## config.mk

```make
export PLATFORM = ihp-sg13g2
export DESIGN_NAME = sd_cmd_ctrl_fsm_flat
export DESIGN_NICKNAME = d
export VERILOG_FILES = /design/src/rtl/sd_cmd_ctrl_fsm_if.sv /design/src/rtl/sd_cmd_ctrl_fsm.sv /design/src/flat_wrapper.sv
export SDC_FILE = /design/constraint.sdc
export NUM_CORES = 1
export LEC_CHECK = 0
export ABC_CLOCK_PERIOD_IN_PS = 3100
export BUFFER_PORTS_ARGS = -buffer_cell sg13g2_buf_4
export CAP_MARGIN = 0
export CORE_MARGIN = 20
export CORE_UTILIZATION = 40
export DETAILED_ROUTE_END_ITERATION = 16
export HOLD_SLACK_MARGIN = 0.15
export PLACE_DENSITY_LB_ADDON = 0.12
export SLEW_MARGIN = 5
export SYNTH_ARGS = -nofsm -noshare
export SYNTH_HDL_FRONTEND = slang
export SYNTH_SLANG_ARGS = --single-unit
```

## constraint.sdc

```tcl
create_clock -name in_sd_clk -period 3.1 [get_ports in_sd_clk]
set_input_delay 0.775 -clock in_sd_clk [delete_from_list [all_inputs] [get_ports in_sd_clk]]
set_output_delay 0.775 -clock in_sd_clk [all_outputs]
set_load 0.01 [all_outputs]
```

## src/rtl/sd_cmd_ctrl_fsm_if.sv

```systemverilog
// Host-side and shift-register-side signal bundle for the SD CMD sequencing controller.
// Carries out_end_bit_error only when SD_CMD_END_BIT_CHECK_EN is defined.
interface sd_cmd_ctrl_fsm_if;
    logic       in_cmd_start;
    logic [1:0] in_response_type;
    logic       in_serial_cmd;
    logic       in_cmd_receive_crc_error;
    logic [2:0] out_current_state;
    logic [5:0] out_has_send_bit;
    logic [7:0] out_has_receive_bit;
    logic       out_long_response;
    logic       out_cmd_busy;
    logic       out_cmd_done;
    logic       out_timeout_error;
    logic       out_crc_error;
`ifdef SD_CMD_END_BIT_CHECK_EN
    logic       out_end_bit_error;
`endif

    modport master (
`ifdef SD_CMD_END_BIT_CHECK_EN
        input  out_end_bit_error,
`endif
        output in_cmd_start,
        output in_response_type,
        output in_serial_cmd,
        output in_cmd_receive_crc_error,
        input  out_current_state,
        input  out_has_send_bit,
        input  out_has_receive_bit,
        input  out_long_response,
        input  out_cmd_busy,
        input  out_cmd_done,
        input  out_timeout_error,
        input  out_crc_error
    );

    modport slave (
`ifdef SD_CMD_END_BIT_CHECK_EN
        output out_end_bit_error,
`endif
        input  in_cmd_start,
        input  in_response_type,
        input  in_serial_cmd,
        input  in_cmd_receive_crc_error,
        output out_current_state,
        output out_has_send_bit,
        output out_has_receive_bit,
        output out_long_response,
        output out_cmd_busy,
        output out_cmd_done,
        output out_timeout_error,
        output out_crc_error
    );
endinterface

```

## src/rtl/sd_cmd_ctrl_fsm.sv

```systemverilog
// SD CMD line sequencer: SEND -> WAIT (Ncr) -> RECEIVE -> FINISH (Ncc), with done/timeout/CRC status.
// Optional end-bit check enabled by defining SD_CMD_END_BIT_CHECK_EN.
module sd_cmd_ctrl_fsm #(
    parameter int unsigned RESP_TIMEOUT = 64,
    parameter int unsigned NCC_CYCLES   = 8,
    parameter int unsigned CMD_BITS     = 48
) (
    input  logic               in_sd_clk,
    input  logic               hrst,
    input  logic               in_soft_reset,
    sd_cmd_ctrl_fsm_if.slave   sd
);
    localparam int unsigned SEND_W = 6;
    localparam int unsigned RECV_W = 8;
    localparam int unsigned WAIT_W = 8;
    localparam int unsigned NCC_W  = 4;

    localparam logic [SEND_W-1:0] SEND_LAST       = SEND_W'(CMD_BITS - 1);
    localparam logic [WAIT_W-1:0] WAIT_LAST       = WAIT_W'(RESP_TIMEOUT - 1);
    localparam logic [NCC_W-1:0]  NCC_LAST        = NCC_W'(NCC_CYCLES - 1);
    localparam logic [RECV_W-1:0] RECV_SHORT_LAST = RECV_W'(46);
    localparam logic [RECV_W-1:0] RECV_LONG_LAST  = RECV_W'(134);

    typedef enum logic [2:0] {
        ST_IDLE    = 3'd0,
        ST_SEND    = 3'd1,
        ST_WAIT    = 3'd2,
        ST_RECEIVE = 3'd3,
        ST_FINISH  = 3'd4
    } state_t;

    state_t             state_q, state_d;
    logic [SEND_W-1:0]  send_cnt_q, send_cnt_d;
    logic [RECV_W-1:0]  recv_cnt_q, recv_cnt_d;
    logic [WAIT_W-1:0]  wait_cnt_q, wait_cnt_d;
    logic [NCC_W-1:0]   ncc_cnt_q, ncc_cnt_d;
    logic [1:0]         resp_type_q, resp_type_d;
    logic               long_q, long_d;
    logic               busy_q, busy_d;
    logic               done_q, done_d;
    logic               timeout_q, timeout_d;
    logic               crc_q, crc_d;
    logic               end_bit_q, end_bit_d;
    logic               sync_rst;
    logic               has_resp;
    logic [RECV_W-1:0]  recv_last;

    assign sync_rst  = hrst | ~in_soft_reset;
    assign has_resp  = (resp_type_q != 2'b00);
    assign recv_last = long_q ? RECV_LONG_LAST : RECV_SHORT_LAST;

    // State, counters and registered outputs.
    always_ff @(posedge in_sd_clk) begin
        if (sync_rst) begin
            state_q     <= ST_IDLE;
            send_cnt_q  <= '0;
            recv_cnt_q  <= '0;
            wait_cnt_q  <= '0;
            ncc_cnt_q   <= '0;
            resp_type_q <= '0;
            long_q      <= 1'b0;
            busy_q      <= 1'b0;
            done_q      <= 1'b0;
            timeout_q   <= 1'b0;
            crc_q       <= 1'b0;
            end_bit_q   <= 1'b0;
        end else begin
            state_q     <= state_d;
            send_cnt_q  <= send_cnt_d;
            recv_cnt_q  <= recv_cnt_d;
            wait_cnt_q  <= wait_cnt_d;
            ncc_cnt_q   <= ncc_cnt_d;
            resp_type_q <= resp_type_d;
            long_q      <= long_d;
            busy_q      <= busy_d;
            done_q      <= done_d;
            timeout_q   <= timeout_d;
            crc_q       <= crc_d;
            end_bit_q   <= end_bit_d;
        end
    end

    // Next-state and next-output logic; each counter is zeroed on entry to its own state.
    always_comb begin
        state_d     = state_q;
        send_cnt_d  = send_cnt_q;
        recv_cnt_d  = recv_cnt_q;
        wait_cnt_d  = wait_cnt_q;
        ncc_cnt_d   = ncc_cnt_q;
        resp_type_d = resp_type_q;
        long_d      = long_q;
        done_d      = 1'b0;
        timeout_d   = timeout_q;
        crc_d       = crc_q;
        end_bit_d   = end_bit_q;

        case (state_q)
            ST_IDLE: begin
                if (sd.in_cmd_start) begin
                    state_d     = ST_SEND;
                    resp_type_d = sd.in_response_type;
                    long_d      = (sd.in_response_type == 2'b10);
                    send_cnt_d  = '0;
                    timeout_d   = 1'b0;
                    crc_d       = 1'b0;
                    end_bit_d   = 1'b0;
                end
            end
            ST_SEND: begin
                if (send_cnt_q == SEND_LAST) begin
                    if (has_resp) begin
                        state_d    = ST_WAIT;
                        wait_cnt_d = '0;
                    end else begin
                        state_d   = ST_FINISH;
                        ncc_cnt_d = '0;
                    end
                end else begin
                    send_cnt_d = send_cnt_q + SEND_W'(1);
                end
            end
            ST_WAIT: begin
                // A start bit on the limit cycle takes priority over the timeout.
                if (!sd.in_serial_cmd) begin
                    state_d    = ST_RECEIVE;
                    recv_cnt_d = '0;
                end else if (wait_cnt_q == WAIT_LAST) begin
                    state_d   = ST_FINISH;
                    ncc_cnt_d = '0;
                    timeout_d = 1'b1;
                end else begin
                    wait_cnt_d = wait_cnt_q + WAIT_W'(1);
                end
            end
            ST_RECEIVE: begin
                if (recv_cnt_q == recv_last) begin
                    state_d   = ST_FINISH;
                    ncc_cnt_d = '0;
                    if (!sd.in_serial_cmd) begin
                        end_bit_d = 1'b1;
                    end
                end else begin
                    recv_cnt_d = recv_cnt_q + RECV_W'(1);
                end
            end
            ST_FINISH: begin
                // Receive block's CRC compare is valid on the first Ncc cycle.
                if ((ncc_cnt_q == '0) && has_resp && !timeout_q) begin
                    crc_d = sd.in_cmd_receive_crc_error;
                end
                if (ncc_cnt_q == NCC_LAST) begin
                    state_d = ST_IDLE;
                    done_d  = 1'b1;
                end else begin
                    ncc_cnt_d = ncc_cnt_q + NCC_W'(1);
                end
            end
            default: begin
                state_d = ST_IDLE;
            end
        endcase

        busy_d = (state_d != ST_IDLE);
    end

    assign sd.out_current_state   = state_q;
    assign sd.out_has_send_bit    = send_cnt_q;
    assign sd.out_has_receive_bit = recv_cnt_q;
    assign sd.out_long_response   = long_q;
    assign sd.out_cmd_busy        = busy_q;
    assign sd.out_cmd_done        = done_q;
    assign sd.out_timeout_error   = timeout_q;
    assign sd.out_crc_error       = crc_q;

`ifdef SD_CMD_END_BIT_CHECK_EN
    assign sd.out_end_bit_error   = end_bit_q;
`else
    logic unused_end_bit;
    assign unused_end_bit = end_bit_q;
`endif

endmodule
```

## src/flat_wrapper.sv

```systemverilog
// flat-port wrapper written by rule: the top's interface ports become plain ports
module sd_cmd_ctrl_fsm_flat 
#(
    parameter int unsigned RESP_TIMEOUT = 64,
    parameter int unsigned NCC_CYCLES   = 8,
    parameter int unsigned CMD_BITS     = 48
)
  (in_sd_clk, hrst, in_soft_reset, sd_in_cmd_start, sd_in_response_type, sd_in_serial_cmd, sd_in_cmd_receive_crc_error, sd_out_current_state, sd_out_has_send_bit, sd_out_has_receive_bit, sd_out_long_response, sd_out_cmd_busy, sd_out_cmd_done, sd_out_timeout_error, sd_out_crc_error);
  sd_cmd_ctrl_fsm_if sd_i ();
  input  logic in_sd_clk;
  input  logic hrst;
  input  logic in_soft_reset;
  input wire logic [$bits(sd_i.in_cmd_start)-1:0] sd_in_cmd_start;
  input wire logic [$bits(sd_i.in_response_type)-1:0] sd_in_response_type;
  input wire logic [$bits(sd_i.in_serial_cmd)-1:0] sd_in_serial_cmd;
  input wire logic [$bits(sd_i.in_cmd_receive_crc_error)-1:0] sd_in_cmd_receive_crc_error;
  output wire logic [$bits(sd_i.out_current_state)-1:0] sd_out_current_state;
  output wire logic [$bits(sd_i.out_has_send_bit)-1:0] sd_out_has_send_bit;
  output wire logic [$bits(sd_i.out_has_receive_bit)-1:0] sd_out_has_receive_bit;
  output wire logic [$bits(sd_i.out_long_response)-1:0] sd_out_long_response;
  output wire logic [$bits(sd_i.out_cmd_busy)-1:0] sd_out_cmd_busy;
  output wire logic [$bits(sd_i.out_cmd_done)-1:0] sd_out_cmd_done;
  output wire logic [$bits(sd_i.out_timeout_error)-1:0] sd_out_timeout_error;
  output wire logic [$bits(sd_i.out_crc_error)-1:0] sd_out_crc_error;
  assign sd_i.in_cmd_start = sd_in_cmd_start;
  assign sd_i.in_response_type = sd_in_response_type;
  assign sd_i.in_serial_cmd = sd_in_serial_cmd;
  assign sd_i.in_cmd_receive_crc_error = sd_in_cmd_receive_crc_error;
  assign sd_out_current_state = sd_i.out_current_state;
  assign sd_out_has_send_bit = sd_i.out_has_send_bit;
  assign sd_out_has_receive_bit = sd_i.out_has_receive_bit;
  assign sd_out_long_response = sd_i.out_long_response;
  assign sd_out_cmd_busy = sd_i.out_cmd_busy;
  assign sd_out_cmd_done = sd_i.out_cmd_done;
  assign sd_out_timeout_error = sd_i.out_timeout_error;
  assign sd_out_crc_error = sd_i.out_crc_error;
  sd_cmd_ctrl_fsm #(.RESP_TIMEOUT(RESP_TIMEOUT), .NCC_CYCLES(NCC_CYCLES), .CMD_BITS(CMD_BITS)) u_core (.in_sd_clk(in_sd_clk), .hrst(hrst), .in_soft_reset(in_soft_reset), .sd(sd_i));
endmodule
```

=== Word level (Yosys, flattened, before mapping) ===
Cells that the tools add are included.
W data, S select, Z words.

* Register bits after elaboration: 36
* Output and inout bits: 22
* Input port bits: 8

* Add/subtract/negate cells: 4
* Equal/unequal tests: 22
* Bitwise logic cells: 3
* Reductions and logical operators: 21
* Mux-type cells: 34

{| class="wikitable"
|+ Operator list
! operator !! count
|-
| $mux W8 || 7
|-
| $pmux W8 S2 || 2
|-
| $mux W4 || 6
|-
| $mux W3 || 7
|-
| $add A8 B1 Y8 const B || 2
|-
| $ne A2 B2 Y1 const B || 8
|-
| $pmux W4 S4 || 1
|-
| $pmux W3 S5 || 1
|-
| $mux W6 || 2
|-
| $pmux W6 S2 || 1
|-
| $reduce_bool A2 Y1 || 6
|-
| $ne A2 B1 Y1 const B || 5
|-
| $reduce_and A3 Y1 || 3
|-
| $eq A8 B6 Y1 const B || 1
|-
| $eq A8 B8 Y1 || 1
|-
| $reduce_and A7 Y1 || 1
|-
| $add A6 B1 Y6 const B || 1
|-
| $eq A3 B2 Y1 const B || 2
|-
| $eq A6 B6 Y1 const B || 1
|-
| $mux W1 || 5
|-
| $reduce_and A5 Y1 || 1
|-
| $add A4 B1 Y4 const B || 1
|-
| $eq A4 B3 Y1 const B || 1
|-
| $logic_not A4 Y1 || 1
|-
| 14 further kinds || 17
|}

=== Depth between registers and ports, before layout ===
Gate-level depths: netlist (run 1).

* Word-level depth: 5
* Depth in mapped cells: 6

=== Worst setup path after synthesis (run 1) ===
No wires, ideal clock.

* Path type: input-to-reg
* Start: input sd_in_serial_cmd
* End: register u_core.wait_cnt_q[5]
* Setup slack: 1.596 ns
* Stages on the path: 5
* Required time: 2.962 ns
* Data arrival time: 1.366 ns
* Buffers on the path: 1
* Cells stage by stage: nand2_2 -> a221oi_1 -> buf_2 -> nand4_1 -> a221oi_1

* Longest elaborated chain between the ends: 2

{| class="wikitable"
|+ Ends and longest elaborated chain
! element !! line !! text
|-
| start, declared || flat_wrapper.sv:15 || <nowiki>input wire logic [$bits(sd_i.in_serial_cmd)-1:0] sd_in_serial_cmd;</nowiki>
|-
| $ne A2 B2 Y1 (no line) || -- ||
|-
| $reduce_and A5 Y1 (no line) || -- ||
|-
| end signal, assigned || sd_cmd_ctrl_fsm.sv:71 || <nowiki>wait_cnt_q <= wait_cnt_d;</nowiki>
|-
| end, declared || sd_cmd_ctrl_fsm.sv:35 || <nowiki>logic [WAIT_W-1:0] wait_cnt_q, wait_cnt_d;</nowiki>
|}

No other way between the ends.
A chain may end at the register's enable or synchronous reset.

=== Worst setup path in the final report (run 1) ===
* Start: register u_core.state_q[2], in the netlist u_core.sd.out_current_state[2]
* End: output sd_out_current_state[2]

{| class="wikitable"
|+ RTL lines
! element !! line !! text
|-
| start, declared || sd_cmd_ctrl_fsm.sv:32 || <nowiki>state_t state_q, state_d;</nowiki>
|-
| start signal, assigned || sd_cmd_ctrl_fsm.sv:68 || <nowiki>state_q <= state_d;</nowiki>
|-
| end, declared || flat_wrapper.sv:17 || <nowiki>output wire logic [$bits(sd_i.out_current_state)-1:0] sd_out_current_state;</nowiki>
|}

No word-level cell between the ends.

==> impl_metrics.yaml, run 1 <==
sta:
  slew_headroom_pct: 83.7
  drv_fanout: 0
  finalMaxSlewViolations: 0
  rsz0062_at_grt: "no"
  fin_crit_ns: 1.54
  worst_pin_slew_ns: 0.410
  fin_hold_ws_ns: 0.307
  maxClockFrequency_mhz: 648
  finalHoldViolCount: 0
  fin_crit_sh_pct: 49.8
  setup_viol_count_final: 0
  fin_skew_ns: 0.00447
  finalSetupTns_ns: 0
drt:
  wire_per_inst_um: 20.9
  first_iter_violations: 81
  totalWireLength_um: 6260
  dr.pass1.iters: 4
  drc_errors: 0
  viasPerCell: 5.52
  routed-via-count: 1655
  antenna_left: 0
die:
  rows: 24
  io_pins: 30
  die_height_um: 134
  core_area_um2: 8490
  tap_cells: 0
  die-area_um2: 17900
  fp.dieW_um: 134
  start_util_pct: 41.5
layout:
  diodes: 0
  multi_input_area_um2: 1650
  nets: 306
  area_growth_syn_to_layout_pct: 23.7
  finalNonFillerCells: 300
  fillerInstances: 513
  seqCellArea_um2: 1760
  drive_above_1_share_pct: 14.3
worst_setup_path:
  slowest_delay_ns: 0.23
  startpoint_type: "flip-flop"
  path_cells: "buf_1 -> buf_4"
  path_max_fanout: 7
  crit_slowest_cell: "dfrbpq_1"
  worstPathRequired_ns: 2.32
  crit_type: "flip-flop to primary output"
  cp.arrival_ns: 0.77
  critPathCaptureType: "primary output"
global_routing:
  antenna_found_initial: 0
  first_global_vias: 1631
  grt_use_total_pct: 5.15
  grt_overflow: 0
  grt_pass1_wl_um: 10100
  grt_max_degree: 9
outcome:
  status: "complete, no violations"
placement:
  place.gp.congestion: 0.495
  io_buffers: 29
  dp_cells: 287
  hpwl_um: 4850
cts:
  numCtsBuffers: 9
  cts.sinks: 36
  cts_htree_levels: 3
  clk_pin_slew_worst_paths_ns: 0.04
  clockBufferDepth: 2
  tritoncts: "done"
  ctsHoldBuffers: 0
  postCtsSetupBuffers: 0
  post_cts_resized: 0
  clock_latency_ns: 0.22
  root_buffer: "buf_4"
logic_synthesis:
  yosys_warnings: 1
  ys_seq_elements: 36
  synth_cells: 222
  syn-cell-area_um2: 3520
  synth_flop_cell: "dfrbpq_1"
  synth_area_per_cell_um2: 15.9
  synth.yosys.seq_area_share_pct: 50.1
  ys_types: 32
hold_path:
  min_path_type: "flip-flop to flip-flop"
flow_run:
  max_cap_violations: 0
power:
  p_per_area_nw_per_um2: 202
  ir_drop_mv: 1.58
  leakage_nw: 274
[Yosys cell counts, types with 5 or more instances]
library cell	n	share of area, %
a21oi_1	19	4.9
and2_1	11	2.8
dfrbpq_1	36	50
inv_1	12	1.9
nand2_1	16	3.3
nand2b_1	9	2.3
nand3_1	9	2.3
nand4_1	5	1.5
nor2_1	23	4.7
nor2b_1	13	3.4
nor3_1	10	2.6
o21ai_1	11	2.8
xor2_1	7	2.9
[routing by layer]
layer	GRT usage, %	vias up	routed length, µm
Metal1	-	914	-
Metal2	13.3	719	3330
Metal3	7.99	22	2810
Metal4	0	0	122
Metal5	0	-	0
[metrics by stage]
stage	total power, mW	setup WS (ns)	utilization, %	instance area [µm²]
2_1_floorplan	0.656	1.60	-	3770
3_3_place_gp	0.669	1.37	49.5	4200
3_5_place_dp	0.670	1.33	49.5	4200
4_1_cts	0.886	1.54	51.3	4350
5_1_grt	0.911	1.43	51.3	4350
6_report	0.879	1.56	51.3	4350
[layout by cell type (no fill, tap or decap)]
master and instances:
and3_1 4, xor2_1 7, a221oi_1 4, nor3_1 10, dfrbpq_1 36, and2_1 11
nand3b_1 2, a21o_1 3, nand2b_2 1, tiehi 36, o21ai_1 11, nor2b_2 1
buf_1 5, mux2_2 1, inv_1 16, nand2_2 1, nand4_1 5, mux2_1 2
a22oi_1 3, or4_1 1, nand2_1 16, buf_4 38, a21oi_1 19, nand2b_1 9
or2_1 4, nor2_1 23, nor4_2 1, xnor2_1 2, nor4_1 4, or3_1 2
nor2b_1 13, nand3_1 9
[cell families (layout without fill, tap and decap cells)]
| logic type | after synthesis | count (layout) | synth area share, % |
|---|---|---|---|
| buf+inv | 16 | 59 | 2.73 |
| flops | 36 | 36 | 50.1 |
| mux | 3 | 3 | 1.60 |
| other cells | 1 | 36 | 0.206 |
| simple gates | 117 | 117 | 30.3 |
| xor+xnor | 9 | 9 | 3.71 |
| compound gates | 40 | 40 | 11.4 |
[final cells by class]
class                           instances  share of cell area, %
Timing Repair Buffer                   34                   10.5
Clock buffer                            9                   3.00
Multi-Input combinational cell        169                   38.0
Sequential cell                        36                   40.5
Inverter                               12                   1.50
Tie cell                               36                   6.00
Clock inverter                          4                  0.500
[critical path, delay by kind of cell, from the launching register on]
family | cells | cell delay [ns]
buffers and inverters | 2 | 0.31
flip-flops | 1 | 0.23
[where the power goes]
part	switching (mW)	internal [mW]	total, mW
sequential	0.00157	0.630	0.632
combinational	0.0194	0.0113	0.0307
clock	0.107	0.110	0.217
total	0.128	0.751	0.879
[sequential cells by signal, indices dropped and copies added (netlist names)]
name and count:
u_core.sd.out_cmd_done 1, u_core.sd.out_current_state 3, u_core.sd.out_has_send_bit 6, u_core.resp_type_q 2, u_core.sd.out_timeout_error 1, u_core.sd.out_crc_error 1
u_core.sd.out_cmd_busy 1, u_core.ncc_cnt_q 4, u_core.wait_cnt_q 8, u_core.sd.out_has_receive_bit 8, u_core.sd.out_long_response 1
[final timing paths]
path                             end  slack [ns]                            from  depth (start not counted)
min              u_core.ncc_cnt_q[3]        0.31             u_core.ncc_cnt_q[3]                          2
max reg2reg     u_core.wait_cnt_q[5]        1.60   u_core.sd.out_has_send_bit[0]                          6
min reg2reg      u_core.ncc_cnt_q[3]        0.31             u_core.ncc_cnt_q[3]                          2
max          sd_out_current_state[2]        1.56  u_core.sd.out_current_state[2]                          2
(Power assumes the default switching activity.)
==> run 2, diff against run 1 <==
- ABC_AREA: not set -> 1
- ABC_CLOCK_PERIOD_IN_PS: 3100 -> 1620
- clock period: 3.1 -> 1.62 ns (I/O delays scaled with it)
==> run 2 against run 1 <==
- final area is 1.8% higher
- worst setup slack worse by 1.2 ns
- global-route usage is 0.12 points lower
- combinational power grew to 2.7 times the previous value
- non-clock buffer count stayed put
- synthesized cell count is 20% higher
- sequential cell count stayed put
- critical path type is now flip-flop to flip-flop
==> impl_metrics.yaml, run 2 <==
worst_setup_path:
  r2r-end: "u_core.wait_cnt_q[1]"
  slowest_delay_ns: 0.24
  rrSetupSlack_ns: 0.33
  path_max_fanout: 8
  crit_slowest_cell: "dfrbpq_1"
  critPathCaptureType: "flip-flop"
  worstPathRequired_ns: 1.72
  path_cells: "inv_2 -> nor2_2 -> nand2_2 -> inv_1 -> a21oi_1 -> nor2_2 -> o21ai_1 -> nor2b_1 -> nor2_1 -> nor2_1"
  cp.arrival_ns: 1.39
  ff2ff_path_depth: 10
  worstSetupStartpoint: "u_core.sd.out_current_state[1]"
  crit_type: "flip-flop to flip-flop"
  r2r-start: "u_core.sd.out_current_state[1]"
  endpoint: "u_core.wait_cnt_q[1]"
  startpoint_type: "flip-flop"
logic_synthesis:
  yosys_warnings: 1
  synth_cells: 266
  ys_seq_elements: 36
  synth.yosys.seq_area_share_pct: 49.1
  ys_types: 20
  synth_common_cells: "nand2_1, nor2_1, dfrbpq_1"
  synth_flop_cell: "dfrbpq_1"
  synthMostInstantiatedCell: "nand2_1"
  yosysTopAreaCellShare_pct: 49.1
  synth.area.top_cells: "dfrbpq_1, nand2_1, nor2_1"
  yosysTopAreaCell: "dfrbpq_1"
  syn-cell-area_um2: 3590
  synth_area_per_cell_um2: 13.5
sta:
  setup_viol_count_final: 0
  drv_fanout: 0
  slew_headroom_pct: 86.2
  rsz0062_at_grt: "no"
  fin_hold_ws_ns: 0.294
  worst_pin_slew_ns: 0.347
  finalMaxSlewViolations: 0
  fin_skew_ns: 0.00356
  finalHoldViolCount: 0
  fin_crit_sh_pct: 79.5
  fin_crit_ns: 1.29
  maxClockFrequency_mhz: 776
  finalSetupTns_ns: 0
layout:
  final_common_cell: "nand2_1"
  drive_above_1_share_pct: 13.3
  area_growth_syn_to_layout_pct: 23.5
  diodes: 0
  nets: 351
  final_cell_mix: "nand2_1, nor2_1, inv_1, buf_4"
  final_area_um2: 4430
power:
  p_int_mw: 1.46
  clkPwrFrac_pct: 24.2
  switchingPower_uw: 260
  leakage_nw: 273
  ir_drop_mv: 3.74
  power_mw: 1.72
  combPwrFrac_pct: 4.9
  switching_share_pct: 15.1
  p_seq_share_pct: 70.9
  p_per_area_nw_per_um2: 388
die:
  rows: 24
  die_height_um: 135
  start_util_pct: 41.8
  core_area_um2: 8580
  die-area_um2: 18100
  io_pins: 30
  tap_cells: 0
  fp.dieW_um: 135
cts:
  tritoncts: "done"
  numCtsBuffers: 9
  root_buffer: "buf_4"
  postCtsSetupBuffers: 0
  clockBufferDepth: 2
  ctsHoldBuffers: 0
  cts_htree_levels: 3
  cts.sinks: 36
  clk_pin_slew_worst_paths_ns: 0.04
  post_cts_resized: 0
  clock_latency_ns: 0.23
drt:
  antenna_left: 0
  wl_metal3_um: 2640
  viasPerCell: 4.85
  wire_per_inst_um: 17.5
  totalWireLength_um: 6040
  metal4_length_um: 80
  drt-metal2-wl_um: 3320
  drc_errors: 0
  routed-via-count: 1673
  first_iter_violations: 84
  dr.pass1.iters: 4
global_routing:
  grt_use_total_pct: 5.02
  grt_overflow: 0
  grt_pass1_wl_um: 9920
  antenna_found_initial: 0
  first_global_vias: 1757
  grt_max_degree: 9
hold_path:
  hold_path_depth: 2
  min_path_type: "flip-flop to flip-flop"
outcome:
  status: "complete, no violations"
placement:
  hpwl_um: 4940
  post_dp_cell_area_um2: 4280
  io_buffers: 29
  place.gp.congestion: 0.492
flow_run:
  max_cap_violations: 0
-- run 2: logic make-up after synthesis --
| family | share of synthesized area [%] |
|---|---|
| AOI/OAI and AO/OA | 8.19 |
| DFF | 49.1 |
| xor gates and xnor gates | 1.21 |
| and+or+nand+nor | 35.3 |
| buffers and inverters | 5.97 |
| other | 0.202 |
-- run 2: worst min path at each step --
| stage | startpoint | end |
|---|---|---|
| after global routing | u_core.resp_type_q[0] | u_core.resp_type_q[0] |
| after detailed placement | u_core.resp_type_q[0] | u_core.resp_type_q[0] |
| after global placement | u_core.resp_type_q[0] | u_core.resp_type_q[0] |
| after CTS | u_core.resp_type_q[0] | u_core.resp_type_q[0] |
| final | u_core.resp_type_q[0] | u_core.resp_type_q[0] |
| after floorplan | u_core.resp_type_q[0] | u_core.resp_type_q[0] |
-- run 2: area by class of cell --
type | instances | area (µm²)
inverter | 35 | 192
clock buffer | 9 | 131
tie | 36 | 261
clock inverter | 4 | 21.8
timing repair buffer | 34 | 457
multi-input combinational | 191 | 1600
fill | 524 | 4150
sequential | 36 | 1760
-- run 2: per-stage QoR --
step,worst slack [ns],utilization [%],std cells
global placement,0.301,49.9,332
global route,0.184,51.6,345
detailed placement,0.254,49.9,332
finish,0.332,51.6,345
CTS,0.325,51.6,345
floorplan,0.466,-,301
-- run 2: per-layer routing --
layer   vias to the layer above  global-route usage [%]  part of all wire (%)
Metal1                      991                       -                     -
Metal2                      674                    12.2                    55
Metal3                        8                    8.37                    44
Metal4                        0                       0                   1.3
Metal5                        -                       0                     0
-- run 2: power by group through the flow --
| stage | clock network, mW | logic, mW | registers [mW] |
|---|---|---|---|
| finish | 0.416 | 0.0835 | 1.22 |
| global route | 0.473 | 0.0943 | 1.22 |
| CTS | 0.436 | 0.0840 | 1.22 |
| detailed placement | 0 | 0.0838 | 1.23 |
| global placement | 0 | 0.0841 | 1.23 |
| floorplan | 0 | 0.0520 | 1.23 |
-- run 2: worst max-delay path: cells and delay by family, from the launching register on --
family | cells | cell delay, ns
flops | 1 | 0.24
compound gates | 2 | 0.27
buf+inv | 2 | 0.14
simple gates | 6 | 0.51
==> run 3, diff against run 2 <==
- ABC_AREA: 1 -> 0
- ABC_CLOCK_PERIOD_IN_PS: 1620 -> 1100
- clock period: 1.62 -> 1.1 ns (I/O delays scaled with it)
==> run 3 against run 2 <==
- the flow now finishes with violations (setup timing)
- via count rose by 9.7%
- final area up 11%
- sequential power grew 46%
- utilization grew 6.0 points
- clock power up 56%
==> impl_metrics.yaml, run 3 (same netlist as run 1, synthesis figures left out) <==
sta:
  fin_crit_ns: 1.13
  fin_skew_ns: 0.00747
  setup_viol_count_final: 5
  drv_fanout: 0
  slew_headroom_pct: 90.8
  rsz0062_at_grt: "yes"
  finalMaxSlewViolations: 0
  finalSetupTns_ns: -0.0709
  maxClockFrequency_mhz: 885
  finalHoldViolCount: 0
  worst_pin_slew_ns: 0.229
  fin_crit_sh_pct: 103
  setup_ws_ns: -0.0294
power:
  switchingPower_uw: 374
  ir_drop_mv: 4.70
  power_mw: 2.54
  p_seq_share_pct: 70.2
  clkPwrFrac_pct: 25.6
  switching_share_pct: 14.8
  p_per_area_nw_per_um2: 518
  combPwrFrac_pct: 4.2
  leakage_nw: 244
  p_int_mw: 2.16
worst_setup_path:
  crit_type: "flip-flop to flip-flop"
  startpoint_type: "flip-flop"
  path_buf_inv: 2
  cp.arrival_ns: 1.22
  rrSetupSlack_ns: -0.03
  path_cells: "nand4_1 -> nand2b_2 -> a221oi_1 -> buf_2 -> buf_8 -> nand4_1 -> a21oi_1"
  critPathCaptureType: "flip-flop"
  path_common_cell: "nand4_1"
  crit_slowest_cell: "dfrbpq_2"
  crit_family: "simple AND/OR/NAND/NOR gates"
  worstPathRequired_ns: 1.20
  slowest_delay_ns: 0.19
  path_max_fanout: 5
die:
  start_util_pct: 41.5
  die-area_um2: 17900
  fp.dieW_um: 134
  tap_cells: 0
  die_height_um: 134
  core_area_um2: 8490
  rows: 24
  io_pins: 30
cts:
  numCtsBuffers: 9
  tritoncts: "done"
  clockBufferDepth: 2
  cts.sinks: 36
  cts_htree_levels: 3
  root_buffer: "buf_4"
  ctsHoldBuffers: 0
  clock_latency_ns: 0.23
  clk_pin_slew_worst_paths_ns: 0.04
layout:
  multi_input_area_um2: 1720
  drive_above_1_share_pct: 21.6
  nets: 360
  seqCellArea_um2: 1770
  final_common_cell: "buf_1"
  diodes: 0
  final_cell_mix: "buf_1, buf_4, tiehi, dfrbpq_1, nor2_1"
  area_growth_syn_to_layout_pct: 39.2
  fillerInstances: 495
drt:
  antenna_left: 0
  drc_errors: 0
  viasPerCell: 5.14
  routed-via-count: 1836
  totalWireLength_um: 6980
  wire_per_inst_um: 19.5
  first_iter_violations: 46
  dr.pass1.iters: 4
placement:
  io_buffers: 29
  place.gp.congestion: 0.484
  hpwl_um: 5370
global_routing:
  first_global_vias: 1902
  grt_max_degree: 9
  grt_overflow: 0
  antenna_found_initial: 0
  grt_use_total_pct: 5.59
  grt_pass1_wl_um: 11100
outcome:
  status: "finished, violations left"
  violations: "setup timing"
flow_run:
  max_cap_violations: 0
hold_path:
  min_path_type: "input pin to flip-flop"
run 3: cell types whose count changed in the layout (fill, tap and decap cells not counted), sizes merged, moves of 11 or more:
| cell | change |
|---|---|
| buf | +57 |
| nand2 | -46 |
| inv | -23 |
| nor2 | -18 |
| and2 | +11 |
run 3: layout make-up:
cell class              instances  share of cell area [%]
inverters                      12                    1.33
repair buffers                 88                    18.6
clock buffers                  12                    3.11
tie cells                      36                    5.33
multi-input cells             169                    35.0
flip-flops and latches         36                    36.2
clock inverters                 4                   0.444
run 3: tightest hold or removal path, cell delays in order:
cell,delay [ns]
buf_4,0.07
nor3_1,0.04
a21oi_1,0.04
nor2_1,0.03
run 3: path summary, 6_finish.rpt:
check                                              startpoint                          end  depth (start not counted)
worst max register to register  u_core.sd.out_has_send_bit[2]         u_core.wait_cnt_q[7]                          7
worst min register to register           u_core.wait_cnt_q[2]         u_core.wait_cnt_q[2]                          2
worst max-delay path            u_core.sd.out_has_send_bit[2]         u_core.wait_cnt_q[7]                          7
worst min-delay path                   sd_in_response_type[0]  u_core.sd.out_long_response                          4
run 3: timing repair:
| action | 4_1_cts | 5_1_grt |
|---|---|---|
| pin swaps | 1 | 8 |
| setup endpoints to repair | 11 | 32 |
| resized for setup | 1 | 20 |
| setup buffers | 3 | 6 |
run 3: per-layer routing:
| metal | track usage, % | part of all wire [%] | vias to the layer above | wire length (µm) |
|---|---|---|---|---|
| Metal5 | 0 | 0.14 | - | 10 |
| Metal4 | 0 | 1.3 | 4 | 93 |
| Metal3 | 9.11 | 44 | 24 | 3080 |
| Metal2 | 13.9 | 54 | 786 | 3800 |
| Metal1 | - | - | 1022 | - |
run 3: power by group through the flow:
| stage | registers [mW] | clock network [mW] | logic [mW] |
|---|---|---|---|
| 3_3_place_gp | 1.80 | 0 | 0.0977 |
| 2_1_floorplan | 1.80 | 0 | 0.0486 |
| 4_1_cts | 1.78 | 0.676 | 0.0981 |
| 6_report | 1.78 | 0.651 | 0.106 |
| 5_1_grt | 1.78 | 0.735 | 0.118 |
| 3_5_place_dp | 1.80 | 0 | 0.0974 |
run 3: through the flow:
| stage | util (%) | instance area, µm² | std cells | worst slack (ns) | hold slack, ns |
|---|---|---|---|---|---|
| floorplan | - | 3790 | 257 | -0.0943 | 0.262 |
| global placement | 53.8 | 4570 | 332 | -0.0470 | 0.289 |
| detailed placement | 53.8 | 4570 | 332 | -0.0680 | 0.289 |
| CTS | 56.1 | 4760 | 351 | -0.0753 | 0.248 |
| global route | 57.7 | 4900 | 357 | -0.147 | 0.240 |
| finish | 57.7 | 4900 | 357 | -0.0294 | 0.256 |
